--- src/rtl/comparador_serial_ctrl_if.sv ---
// Handshake/operand bundle between a requester and the bit-serial comparator.
// master drives the request side; slave is the comparator.
interface comparador_serial_ctrl_if #(
    parameter int WIDTH = 3,
    parameter int IW    = (WIDTH > 1) ? $clog2(WIDTH) : 1
);
    logic             start;
    logic [WIDTH-1:0] A;
    logic [WIDTH-1:0] B;
    logic             z;
    logic             y;
    logic             busy;
    logic             done;
    logic             f;
    logic [IW-1:0]    idx;

    modport master (
        output start, A, B, z, y,
        input  busy, done, f, idx
    );

    modport slave (
        input  start, A, B, z, y,
        output busy, done, f, idx
    );
endinterface

--- src/rtl/comparador_serial_ctrl.sv ---
// Bit-serial MSB-first unsigned comparator controller: captures A/B/mode on start,
// scans one bit per clock, then pulses done with the registered result f.
module comparador_serial_ctrl #(
    parameter int WIDTH = 3
) (
    input  logic                     clk,
    input  logic                     rst,
    comparador_serial_ctrl_if.slave  bus
);
    localparam int IW = (WIDTH > 1) ? $clog2(WIDTH) : 1;

    localparam logic [1:0] S_IDLE = 2'd0;
    localparam logic [1:0] S_SCAN = 2'd1;
    localparam logic [1:0] S_DONE = 2'd2;

    logic [1:0]       state_q, state_d;
    logic [WIDTH-1:0] a_q, a_d;
    logic [WIDTH-1:0] b_q, b_d;
    logic [1:0]       m_q, m_d;
    logic [IW-1:0]    idx_q, idx_d;
    logic             eq_q, eq_d;
    logic             gt_q, gt_d;
    logic             f_q, f_d;

    // One-bit compare cell, with eq/gt frozen once a difference has been seen.
    logic a_bit, b_bit;
    logic eq_nxt, gt_nxt, lt_nxt;
    logic f_nxt;

    always_comb begin
        a_bit  = a_q[idx_q];
        b_bit  = b_q[idx_q];
        eq_nxt = eq_q;
        gt_nxt = gt_q;
        if (eq_q && a_bit && !b_bit) begin
            eq_nxt = 1'b0;
            gt_nxt = 1'b1;
        end else if (eq_q && !a_bit && b_bit) begin
            eq_nxt = 1'b0;
            gt_nxt = 1'b0;
        end
        lt_nxt = ~eq_nxt & ~gt_nxt;
        case (m_q)
            2'b00:   f_nxt = eq_nxt;
            2'b01:   f_nxt = gt_nxt;
            2'b10:   f_nxt = lt_nxt;
            default: f_nxt = ~eq_nxt;
        endcase
    end

    always_comb begin
        state_d = state_q;
        a_d     = a_q;
        b_d     = b_q;
        m_d     = m_q;
        idx_d   = idx_q;
        eq_d    = eq_q;
        gt_d    = gt_q;
        f_d     = f_q;
        case (state_q)
            S_IDLE: begin
                if (bus.start) begin
                    a_d     = bus.A;
                    b_d     = bus.B;
                    m_d     = {bus.z, bus.y};
                    idx_d   = IW'(WIDTH - 1);
                    eq_d    = 1'b1;
                    gt_d    = 1'b0;
                    state_d = S_SCAN;
                end
            end
            S_SCAN: begin
                eq_d = eq_nxt;
                gt_d = gt_nxt;
                // Always the full WIDTH cycles; f is taken from the state including bit 0.
                if (idx_q == '0) begin
                    f_d     = f_nxt;
                    state_d = S_DONE;
                end else begin
                    idx_d = idx_q - 1'b1;
                end
            end
            S_DONE:  state_d = S_IDLE;
            default: state_d = S_IDLE;
        endcase
    end

    always_ff @(posedge clk) begin
        if (rst) begin
            state_q <= S_IDLE;
            a_q     <= '0;
            b_q     <= '0;
            m_q     <= '0;
            idx_q   <= '0;
            eq_q    <= 1'b1;
            gt_q    <= 1'b0;
            f_q     <= 1'b0;
        end else begin
            state_q <= state_d;
            a_q     <= a_d;
            b_q     <= b_d;
            m_q     <= m_d;
            idx_q   <= idx_d;
            eq_q    <= eq_d;
            gt_q    <= gt_d;
            f_q     <= f_d;
        end
    end

    assign bus.busy = (state_q != S_IDLE);
    assign bus.done = (state_q == S_DONE);
    assign bus.f    = f_q;
    assign bus.idx  = idx_q;

    a_done_one_cycle: assert property (@(posedge clk) disable iff (rst)
        (state_q == S_DONE) |=> (state_q == S_IDLE));
endmodule

--- src/flat_wrapper.sv ---
// flat-port wrapper written by rule: the top's interface ports become plain ports
module comparador_serial_ctrl_flat 
#(
    parameter int WIDTH = 3
)
  (clk, rst, bus_start, bus_A, bus_B, bus_z, bus_y, bus_busy, bus_done, bus_f, bus_idx);
  comparador_serial_ctrl_if #(.WIDTH(WIDTH)) bus_i ();
  input  logic clk;
  input  logic rst;
  input wire logic [$bits(bus_i.start)-1:0] bus_start;
  input wire logic [$bits(bus_i.A)-1:0] bus_A;
  input wire logic [$bits(bus_i.B)-1:0] bus_B;
  input wire logic [$bits(bus_i.z)-1:0] bus_z;
  input wire logic [$bits(bus_i.y)-1:0] bus_y;
  output wire logic [$bits(bus_i.busy)-1:0] bus_busy;
  output wire logic [$bits(bus_i.done)-1:0] bus_done;
  output wire logic [$bits(bus_i.f)-1:0] bus_f;
  output wire logic [$bits(bus_i.idx)-1:0] bus_idx;
  assign bus_i.start = bus_start;
  assign bus_i.A = bus_A;
  assign bus_i.B = bus_B;
  assign bus_i.z = bus_z;
  assign bus_i.y = bus_y;
  assign bus_busy = bus_i.busy;
  assign bus_done = bus_i.done;
  assign bus_f = bus_i.f;
  assign bus_idx = bus_i.idx;
  comparador_serial_ctrl #(.WIDTH(WIDTH)) u_core (.clk(clk), .rst(rst), .bus(bus_i));
endmodule
--- config.mk ---
export PLATFORM = asap7
export DESIGN_NAME = comparador_serial_ctrl_flat
export DESIGN_NICKNAME = d
export VERILOG_FILES = /design/src/rtl/comparador_serial_ctrl_if.sv /design/src/rtl/comparador_serial_ctrl.sv /design/src/flat_wrapper.sv
export SDC_FILE = /design/constraint.sdc
export NUM_CORES = 1
export LEC_CHECK = 0
export BUFFER_PORTS_ARGS = -buffer_cell BUFx3_ASAP7_75t_R
export CORE_MARGIN = 1
export CORE_UTILIZATION = 50
export CORNER = WC
export CTS_BUF_LIST = BUFx4_ASAP7_75t_R BUFx8_ASAP7_75t_R
export CTS_CLUSTER_SIZE = 14
export DETAILED_ROUTE_END_ITERATION = 7
export GPL_ROUTABILITY_DRIVEN = 0
export HOLD_SLACK_MARGIN = 15.0
export PLACE_DENSITY_LB_ADDON = 0.08
export SYNTH_ARGS = -nofsm -noshare
export SYNTH_HDL_FRONTEND = slang
export SYNTH_SLANG_ARGS = --single-unit
--- constraint.sdc ---
# times in ps, capacitances in fF
create_clock -name clk -period 420 [get_ports clk]
set_input_delay 63 -clock clk [delete_from_list [all_inputs] [get_ports clk]]
set_output_delay 63 -clock clk [all_outputs]
set_load 1 [all_outputs]
* Yosys cells after proc, flatten, opt, wreduce, memory -nomap -nowiden *
Cells that the tools add are included.

storage, ports and cells
  register bits = 15
  bits of input ports = 11
  output and inout bits = 5

cells by class
  $add $sub $neg = 1
  $lt $le $gt $ge = 1
  equality and inequality tests = 7
  multiplexer cells = 19
  bitwise operators = 3
  reductions and logical operators = 16

operator list
  cell                                                 number
  2-to-1 mux 1 bit                                     8
  2-to-1 mux 2 bit                                     4
  case mux 2 bit (2 select lines)                      2
  AND reduction 2 bit                                  4
  zero test 2 bit                                      3
  binary-select mux 1 bit (select 2 bit)               2
  == test 2 x 1 -> 1 bit (second input constant)       2
  == test 2 bit (second input constant)                2
  logical AND 1 bit                                    4
  != test 2 bit (second input constant)                2
  case mux 1 bit (2 select lines)                      2
  nonzero test 2 bit                                   2
  < comparator 2 x 3 -> 1 bit (second input constant)  1
  case mux 1 bit (3 select lines)                      1
  AND reduction 3 bit                                  1
  zero test 1 bit                                      2
  != test 2 x 1 -> 1 bit (second input constant)       1
  NOT 1 bit                                            2
  subtractor 2 x 1 -> 2 bit (second input constant)    1
  AND 1 bit                                            1

* Logic depth before layout (Yosys ltp) *
Gate-level depths: netlist of run 1.

  word-level depth = 10
  mapped depth = 7
  mapped depth without buffers = 6

* Least setup slack after synthesis of run 1 *
No wires, ideal clock.

  path type = register to register
  start point = reg u_core.idx_q[0] (netlist: u_core.bus.idx[0])
  end point = reg u_core.f_q (netlist: u_core.bus.f)
  library setup time = 10.9 ps
  arrival = 368.9 ps
  required time = 409.1 ps
  setup slack = 40.2 ps
  cell stages (with the launch flop) = 7
  period minus slack after synthesis = 379.8 ps
  path through = DFFHQNx1 > AND2x2 > AO21x1 > OA21x2 > XNOR2x1 > OR3x1 > AO33x2

on the way
  longest elaborated chain between the ends = 10
  elaborated cells on any way between the ends = 20
  classes of those cells = 9 x mux; 3 x bitwise; 8 x reduce/logical

RTL lines
  element                                 line                                                        source
  start: declaration                      comparador_serial_ctrl.sv:20                                logic [IW-1:0] idx_q, idx_d;
  start signal: assignment                comparador_serial_ctrl.sv:103                               idx_q <= idx_d;
  binary-select mux 1 bit (select 2 bit)  comparador_serial_ctrl.sv:31                                a_bit = a_q[idx_q];
  2-to-1 mux 1 bit (implied by the code)  comparador_serial_ctrl.sv:31
  zero test 1 bit                         comparador_serial_ctrl.sv:38                                end else if (eq_q && !a_bit && b_bit) begin
  logical AND 1 bit (2 in series)         comparador_serial_ctrl.sv:38
  2-to-1 mux 1 bit                        comparador_serial_ctrl.sv:38
  2-to-1 mux 1 bit                        comparador_serial_ctrl.sv:35                                if (eq_q && a_bit && !b_bit) begin
  NOT 1 bit (on tied branches)            comparador_serial_ctrl.sv:42, comparador_serial_ctrl.sv:47
  AND 1 bit                               comparador_serial_ctrl.sv:42                                lt_nxt = ~eq_nxt & ~gt_nxt;
  case mux 1 bit (3 select lines)         comparador_serial_ctrl.sv:43                                case (m_q)
  end signal: assignment                  comparador_serial_ctrl.sv:97                                f_q <= 1'b0;
  end signal: assignment                  comparador_serial_ctrl.sv:106                               f_q <= f_d;
  end: declaration                        comparador_serial_ctrl.sv:23                                logic f_q, f_d;

Parallel ways exist; a longest one is shown, timed or not. The select of a mux whose other input is x is not followed.
A chain may end at the register's enable or synchronous reset.

* Final worst setup path of run 1 *
Same ends and word-level chain as after synthesis.

==> results.yml, run 1 <==
pwr:
  p_leak_uw: 0.169
  ir_drop_v: 0.00248
  power.clock.fraction: 0.245
  p_seq_frac: 0.477
  p_sw_frac: 0.280
  p_total_uw: 87.0
  power_frac_comb: 0.278
  power.switching_uw: 24.4
  p_int_uw: 62.4
  power_density_nw_per_um2: 6270
critical_path:
  cp.required_ps: 486
  start_kind: "register"
  crit_path_max_fanout: 6
  critPathMaxStageDelay_ps: 114
  critPathKind: "reg -> reg"
  rr_worst_depth: 6
  cp-end-kind: "register"
  path_cells: "AND2x2, AO21x1, OA21x2, XNOR2x1, OR3x1, AO33x2"
  crit_arrival_ps: 464
  cp_slowest_cell: "DFFHQNx1"
global_route:
  first_global_vias: 769
  grt.overflow.total: 0
  grt_max_degree: 17
  grt.total_usage: 0.0518
  grt_pass1_wl_um: 322
yosys:
  synthArstFlopShare: 0
  synth_top_area_share: 0.363
  yosys_warnings: 1
  syn_avg_cell_area_um2: 0.124
  syn-cell-area_um2: 12.1
  synth_area_leader_cell: "DFFHQNx1"
  synth-seq-area-share: 0.363
  ys.flop_type: "DFFHQNx1"
  yosysUniqueCellTypes: 22
  synth.most_common_cell: "DFFHQNx1"
  synth_common_cells: "15 x DFFHQNx1, 10 x NAND2x1, 10 x OA211x2"
  syn_nets: 108
  synth_cells: 97
  synth_area_leaders: "DFFHQNx1 36%, OA211x2 9.7%, NAND2x1 7.3%"
  ys_seq_elements: 15
floorplan:
  coreArea_um2: 22.3
  die_area_um2: 47.7
  start_util: 0.541
  die_width_um: 6.91
  ios: 16
  die_y_um: 6.91
  num_rows: 17
cells_and_area:
  instances_no_fill: 139
  area_growth_pct: 15.1
  final_area_um2: 13.9
  regArea_um2: 4.37
  multiInputGateArea_um2: 6.21
  layout.nets: 117
  diodes: 0
  n_fill_cell: 124
  layout-drive-gt1-share: 0.495
  finish.utilization: 0.622
cts:
  cts_setup_buffers: 0
  cts_tree: "built"
  root_buffer: "BUFx4"
  htree_levels: 1
  clock_latency_ps: 72
  path_clk_slew_ps: 30
  numCtsBuffers: 3
  cts_resized: 0
  clk_path_buf_depth: 2
  cts.sinks: 15
run:
  cap_violations: 0
sta:
  hold_violations: 0
  final.period_utilization: 0.948
  fin_skew_ps: 3.82
  fmax_mhz: 2510
  setup_viol: 0
  drv_slew: 0
  worst_pin_slew_ps: 139
  fin_tns_setup_ps: 0
  min_period_ps: 398
  rsz0062_at_grt: "false"
  relSlewSlack: 0.566
drt:
  drtIter0Drc: 16
  vias: 814
  routed_wl_um: 182
  antenna_left: 0
  drc_errors: 0
  wl_per_cell_um: 1.31
  routed_via_density: 5.86
  first_pass_iters: 2
placed_design:
  placed_area_um2: 13.4
  dp_cells: 134
  port_buffers: 15
  hpwl_um: 137
hold_path:
  hold_path.class: "in -> reg"
  whs_path_depth: 3
run_status:
  status: "finished, final reports clean"
cells by family after synthesis:
logic type / share of synthesized area
xor gates and xnor gates: 0.0145
AOI/OAI and AO/OA: 0.284
buffers and inverters: 0.122
and+or+nand+nor: 0.216
DFF: 0.363
per-stage QoR:
step           hold WS [ps]  worst slack, ps
6_report               30.3             21.8
5_1_grt                29.0             13.4
4_1_cts                30.1             22.9
3_5_place_dp           87.9             26.9
3_3_place_gp           87.4             33.0
2_1_floorplan          57.9             40.2
flip-flops by register name (all words and copies together) (netlist names):
name	cells
u_core.bus.f	1
u_core.m_q	2
u_core.eq_q	1
u_core.state_q	2
u_core.bus.idx	2
u_core.gt_q	1
u_core.b_q	3
u_core.a_q	3
repair_timing:
item	CTS	global route
hold endpoints to repair	1	0
endpoints found under the setup margin	0	0
hold buffers	1	0
area by class of cell:
| class | instances | area share |
|---|---|---|
| Multi-Input combinational cell | 59 | 0.447 |
| Sequential cell | 15 | 0.315 |
| Timing Repair Buffer | 16 | 0.0998 |
| Tap cell | 34 | 0.0714 |
| Inverter | 11 | 0.0399 |
| Clock buffer | 3 | 0.0221 |
| Clock inverter | 1 | 0.00420 |
per-layer routing:
layer  part of all wire  track usage  wire length (um)
M5                0.055       0.0263                10
M2                 0.42        0.115                77
M3                 0.46       0.0923                83
M6                    0            0                 0
M7                    0            0                 0
M4                0.060       0.0214                11
final timing paths:
kind	startpoint	slack, ps	to
max reg2reg	u_core.bus.idx[0]	22	u_core.bus.f
min reg2reg	u_core.bus.f	109	u_core.bus.f
min	rst	30	u_core.bus.idx[0]
max	u_core.bus.idx[0]	22	u_core.bus.f
power by group through the flow:
stage | Clock (uW) | Sequential (uW) | Combinational [uW]
after floorplan | 0 | 42.2 | 22.1
after global placement | 0 | 42.7 | 23.9
after detailed placement | 0 | 42.7 | 24.0
after CTS | 21.9 | 41.5 | 24.2
after global routing | 23.2 | 41.8 | 25.4
final | 21.3 | 41.5 | 24.2
placed cells by master (no fill, tap or decap), drive strengths merged, types with 2 or more instances in the layout:
master and count:
OR2 2, OR3 4, AO31 2, INV 12
OA211 10, NOR2 3, OA21 7, DFFHQN 15
AND2 7, BUF 19, NAND2 11, OAI21 2
AO21 6
critical path: cells and delay by family (launching register included):
kind | cells | cell delay, ps
AND/OR/NAND/NOR | 2 | 98
flip-flops | 1 | 114
AO/OA/AOI/OAI | 3 | 142
XOR/XNOR | 1 | 39
Power figures use the tool's default switching activity.
==> run 2: changes to the inputs <==
- ABC_AREA: default -> 1
==> results.yml, run 2 <==
run_status:
  status: "finished, final reports clean"
sta:
  fin_skew_ps: 2.94
  drv_slew: 0
  final.period_utilization: 0.918
  relSlewSlack: 0.608
  rsz0062_at_grt: "false"
  setup_viol: 0
  min_period_ps: 386
  fmax_mhz: 2590
  hold_violations: 0
  whs_ps: 24.9
  worst_pin_slew_ps: 126
  fin_tns_setup_ps: 0
cells_and_area:
  regArea_um2: 4.37
  area_growth_pct: 16.0
  diodes: 0
  instances_no_fill: 157
  reg.largest.list: "u_core.a_q (3), u_core.b_q (3)"
  most-common-layout-cells: "16 x BUFx3, 15 x DFFHQNx1, 13 x INVx1"
  layout.nets: 131
  layout-drive-gt1-share: 0.445
  final_common_cell: "BUFx3"
  n_fill_cell: 157
  multiInputGateArea_um2: 7.45
drt:
  drc_errors: 0
  drtIter0Drc: 38
  wl_per_cell_um: 1.33
  vias: 844
  first_pass_iters: 2
  routed_wl_um: 209
  routed_via_density: 5.38
  antenna_left: 0
yosys:
  yosys_warnings: 1
  ys_seq_elements: 15
  synthArstFlopShare: 0
  synth_area_leaders: "DFFHQNx1 31%, AOI21x1 9.2%, OA21x2 8.8%"
  yosysUniqueCellTypes: 24
  syn_avg_cell_area_um2: 0.135
  synth_cells: 104
  synth_top_area_share: 0.313
  synth_common_cells: "15 x DFFHQNx1, 13 x INVx1, 12 x OA21x2"
  synth_area_leader_cell: "DFFHQNx1"
  syn-cell-area_um2: 14.0
  syn_nets: 115
  ys.flop_type: "DFFHQNx1"
  synth-seq-area-share: 0.312
  synth.most_common_cell: "DFFHQNx1"
hold_path:
  whs_path_depth: 2
  hold_path.class: "in -> reg"
  min-delay-start: "bus_z"
  hold-path-endpoint: "u_core.m_q[1]"
critical_path:
  cp-end-kind: "register"
  rr_startpoint: "u_core.bus.idx[0]"
  cp.required_ps: 473
  rr_worst_depth: 10
  start_kind: "register"
  worst_r2r_endpoint: "u_core.gt_q"
  crit_path_max_fanout: 9
  crit_arrival_ps: 439
  critPathKind: "reg -> reg"
  rrSetupSlack_ps: 34
floorplan:
  num_rows: 19
  coreArea_um2: 26.9
  start_util: 0.521
  die_width_um: 7.29
  ios: 16
  die_area_um2: 53.1
  die_y_um: 7.29
cts:
  clk_path_buf_depth: 2
  cts_tree: "built"
  numCtsBuffers: 3
  clock_latency_ps: 70
  cts_resized: 0
  path_clk_slew_ps: 28
  root_buffer: "BUFx4"
  htree_levels: 1
  cts.sinks: 15
pwr:
  ir_drop_v: 0.00254
  p_sw_frac: 0.301
  power.clock.fraction: 0.259
  power_density_nw_per_um2: 5590
  p_seq_frac: 0.439
  p_leak_uw: 0.205
  power_frac_comb: 0.302
  power.switching_uw: 27.4
  p_int_uw: 63.2
global_route:
  grt.total_usage: 0.0532
  grt_pass1_wl_um: 357
  first_global_vias: 870
  use_m2: 0.132
  grt_max_degree: 14
  grt_busiest_layer: "M2"
  grtUsagem3: 0.0919
  grt.overflow.total: 0
  grtUsagem4: 0.0179
run:
  cap_violations: 0
placed_design:
  dp_cells: 152
  port_buffers: 15
  hpwl_um: 172
-- run 2: cell types whose count changed after synthesis, sizes merged, moves of 3 or more --
cell,before,now
BUF,12,7
OA21,7,12
NOR2,3,10
NOR3,0,4
OA211,10,3
OR3,4,1
INV,11,17
AND2,7,4
AOI21,0,11
NAND2,11,8
-- run 2: repair_timing --
item / in CTS / in global routing
endpoints found under the hold margin: 2 / 0
setup buffers: 0 / 0
hold buffers: 1 / 0
setup endpoints to repair: 0 / 0
-- run 2: power groups by stage --
stage / Clock, uW / Combinational [uW] / Sequential [uW]
3_3_place_gp: 0 / 27.3 / 41.1
5_1_grt: 24.8 / 28.7 / 40.0
6_report: 23.5 / 27.4 / 39.8
2_1_floorplan: 0 / 24.1 / 40.9
3_5_place_dp: 0 / 27.4 / 41.0
4_1_cts: 23.8 / 27.6 / 39.9
-- run 2: worst max path at each step --
stage               depth (start not counted)         startpoint     endpoint  slack (ps)
floorplan                                  10  u_core.bus.idx[0]  u_core.gt_q          49
global placement                           10  u_core.bus.idx[0]  u_core.gt_q          37
detailed placement                         10  u_core.bus.idx[0]  u_core.gt_q          32
CTS                                        10  u_core.bus.idx[0]  u_core.gt_q          33
global route                               10  u_core.bus.idx[0]  u_core.gt_q          20
finish                                     10  u_core.bus.idx[0]  u_core.gt_q          34
-- run 2: cell type report --
class,count,area share
Timing Repair Buffer,18,0.0996
Clock buffer,4,0.0251
Tap cell,38,0.0682
Inverter,18,0.0790
Sequential cell,15,0.269
Multi-Input combinational cell,64,0.459
-- run 2: per-layer routing --
layer	routed length, um	part of all wire
M2	96	0.46
M3	92	0.44
M4	8	0.038
M5	12	0.057
M6	0	0
M7	0	0
-- run 2: logic make-up (layout without fill, tap and decap cells) --
logic type | after synthesis | count (layout) | share of synthesized area
and+or+nand+nor | 28 | 28 | 0.245
DFF | 15 | 15 | 0.312
buffers and inverters | 25 | 40 | 0.155
AOI/OAI and AO/OA | 36 | 36 | 0.288
-- run 2: through the flow --
step	power [uW]	util	worst slack [ps]	instance area (um^2)
6_report	90.8	0.604	34.3	16.2
4_1_cts	91.3	0.604	33.4	16.2
3_5_place_dp	68.4	0.587	31.7	15.8
2_1_floorplan	65.0	-	49.2	14.0
3_3_place_gp	68.4	0.587	37.4	15.8
5_1_grt	93.5	0.604	20.5	16.2
-- run 2: critical path, stage by stage, from the launching register on --
cell and delay (ps):
DFFHQNx1 87, BUFx6f 48, CKINVDCx16 19, NOR2x2 15, OAI21x1 35, NAND2x2 23, NOR3x1 35, NOR2x2 30
NOR2x1 18, AO21x1 28, AND2x4 28
==> run 3: changes to the inputs <==
- PLACE_DENSITY: default -> 0.73
- PLACE_DENSITY_LB_ADDON: 0.08 -> default
==> results.yml, run 3 (synthesis results as in run 2) <==
placed_design:
  port_buffers: 15
  hpwl_um: 164
  placed_area_um2: 15.9
sta:
  relSlewSlack: 0.603
  fmax_mhz: 2640
  rsz0062_at_grt: "false"
  fin_tns_setup_ps: 0
  fin_skew_ps: 2.90
  drv_slew: 0
  setup_viol: 0
  hold_violations: 0
  min_period_ps: 379
  worst_pin_slew_ps: 127
  final.period_utilization: 0.903
cells_and_area:
  n_fill_cell: 162
  reg.largest.list: "u_core.a_q (3), u_core.b_q (3)"
  most-common-layout-cells: "16 x BUFx3, 15 x DFFHQNx1, 13 x INVx1"
  area_growth_pct: 17.1
  diodes: 0
  regArea_um2: 4.37
  final_area_um2: 16.4
  final_common_cell: "BUFx3"
  multiInputGateArea_um2: 7.45
  layout.nets: 133
  layout-drive-gt1-share: 0.455
floorplan:
  start_util: 0.521
  num_rows: 19
  die_y_um: 7.29
  die_area_um2: 53.1
  die_width_um: 7.29
  coreArea_um2: 26.9
  ios: 16
run_status:
  status: "finished, final reports clean"
cts:
  root_buffer: "BUFx4"
  numCtsBuffers: 3
  clk_path_buf_depth: 2
  cts.sinks: 15
  cts_setup_buffers: 0
  clock_latency_ps: 71
  cts_tree: "built"
  htree_levels: 1
  path_clk_slew_ps: 28
global_route:
  grt_max_degree: 13
  grt.total_usage: 0.0556
  grt.overflow.total: 0
  first_global_vias: 861
  grt_pass1_wl_um: 364
run:
  cap_violations: 0
drt:
  drc_errors: 0
  routed_wl_um: 208
  vias: 893
  routed_via_density: 5.62
  wl_per_cell_um: 1.31
  drtIter0Drc: 0
  first_pass_iters: 1
  antenna_left: 0
critical_path:
  cp.required_ps: 474
  critPathKind: "reg -> reg"
  start_kind: "register"
  crit_path_max_fanout: 9
  cp-end-kind: "register"
  crit_arrival_ps: 433
pwr:
  power_density_nw_per_um2: 5580
  ir_drop_v: 0.00246
  p_leak_uw: 0.207
hold_path:
  hold_path.class: "in -> reg"
[run 3: changes by cell type in the layout (fill, tap and decap cells not counted)]
cell   delta
BUFx2     +2
[run 3: critical path, cell delays in order, from the launching register on]
cell	delay, ps
DFFHQNx1	82
BUFx6f	47
CKINVDCx16	19
NOR2x2	15
OAI21x1	35
NAND2x2	23
NOR3x1	35
NOR2x2	31
NOR2x1	18
AO21x1	27
AND2x4	27
[run 3: per-layer routing]
| layer | share of wire | routed length, um | GRT usage | vias up |
|---|---|---|---|---|
| M3 | 0.46 | 96 | 0.102 | 28 |
| M1 | - | - | - | 367 |
| M4 | 0.067 | 14 | 0.0236 | 11 |
| M6 | 0 | 0 | 0 | 0 |
| M5 | 0.038 | 8 | 0.0233 | 0 |
| M2 | 0.43 | 90 | 0.126 | 487 |
| M7 | 0 | 0 | 0 | - |
[run 3: path summary, 6_finish.rpt]
kind / from / to / slack, ps / cells past startpoint
worst min-delay path: bus_B[2] / u_core.b_q[2] / 24 / 2
worst min register to register: u_core.bus.f / u_core.bus.f / 105 / 3
worst max register to register: u_core.bus.idx[0] / u_core.gt_q / 41 / 10
worst max-delay path: u_core.bus.idx[0] / u_core.gt_q / 41 / 10
[run 3: what timing repair did]
item,CTS,global route
gates resized for setup,0,0
setup endpoints to repair,0,0
hold endpoints to repair,3,0
hold buffers,1,0
[run 3: cell type report]
class,instances,area share
multi-input combinational,64,0.455
inverter,18,0.0783
tap,38,0.0676
timing repair buffer,20,0.108
clock buffer,4,0.0249
sequential,15,0.267
[run 3: metrics by stage]
step	std cells	setup WS [ps]	util	power [uW]	hold WS, ps
6_report	159	40.8	0.610	91.4	23.6
5_1_grt	159	24.2	0.610	94.7	22.2
4_1_cts	159	41.7	0.610	91.9	23.7
3_5_place_dp	154	41.5	0.592	68.8	89.2
3_3_place_gp	154	45.6	0.592	68.6	88.9
2_1_floorplan	104	49.2	-	65.0	54.3
[run 3: power by group]
| group | leakage (uW) | switching (uW) | total, uW | internal, uW |
|---|---|---|---|---|
| combinational | 0.159 | 14.7 | 27.9 | 13.0 |
| sequential | 0.0419 | 2.59 | 39.8 | 37.2 |
| clock | 0.00660 | 10.4 | 23.7 | 13.3 |
| total | 0.207 | 27.7 | 91.4 | 63.5 |
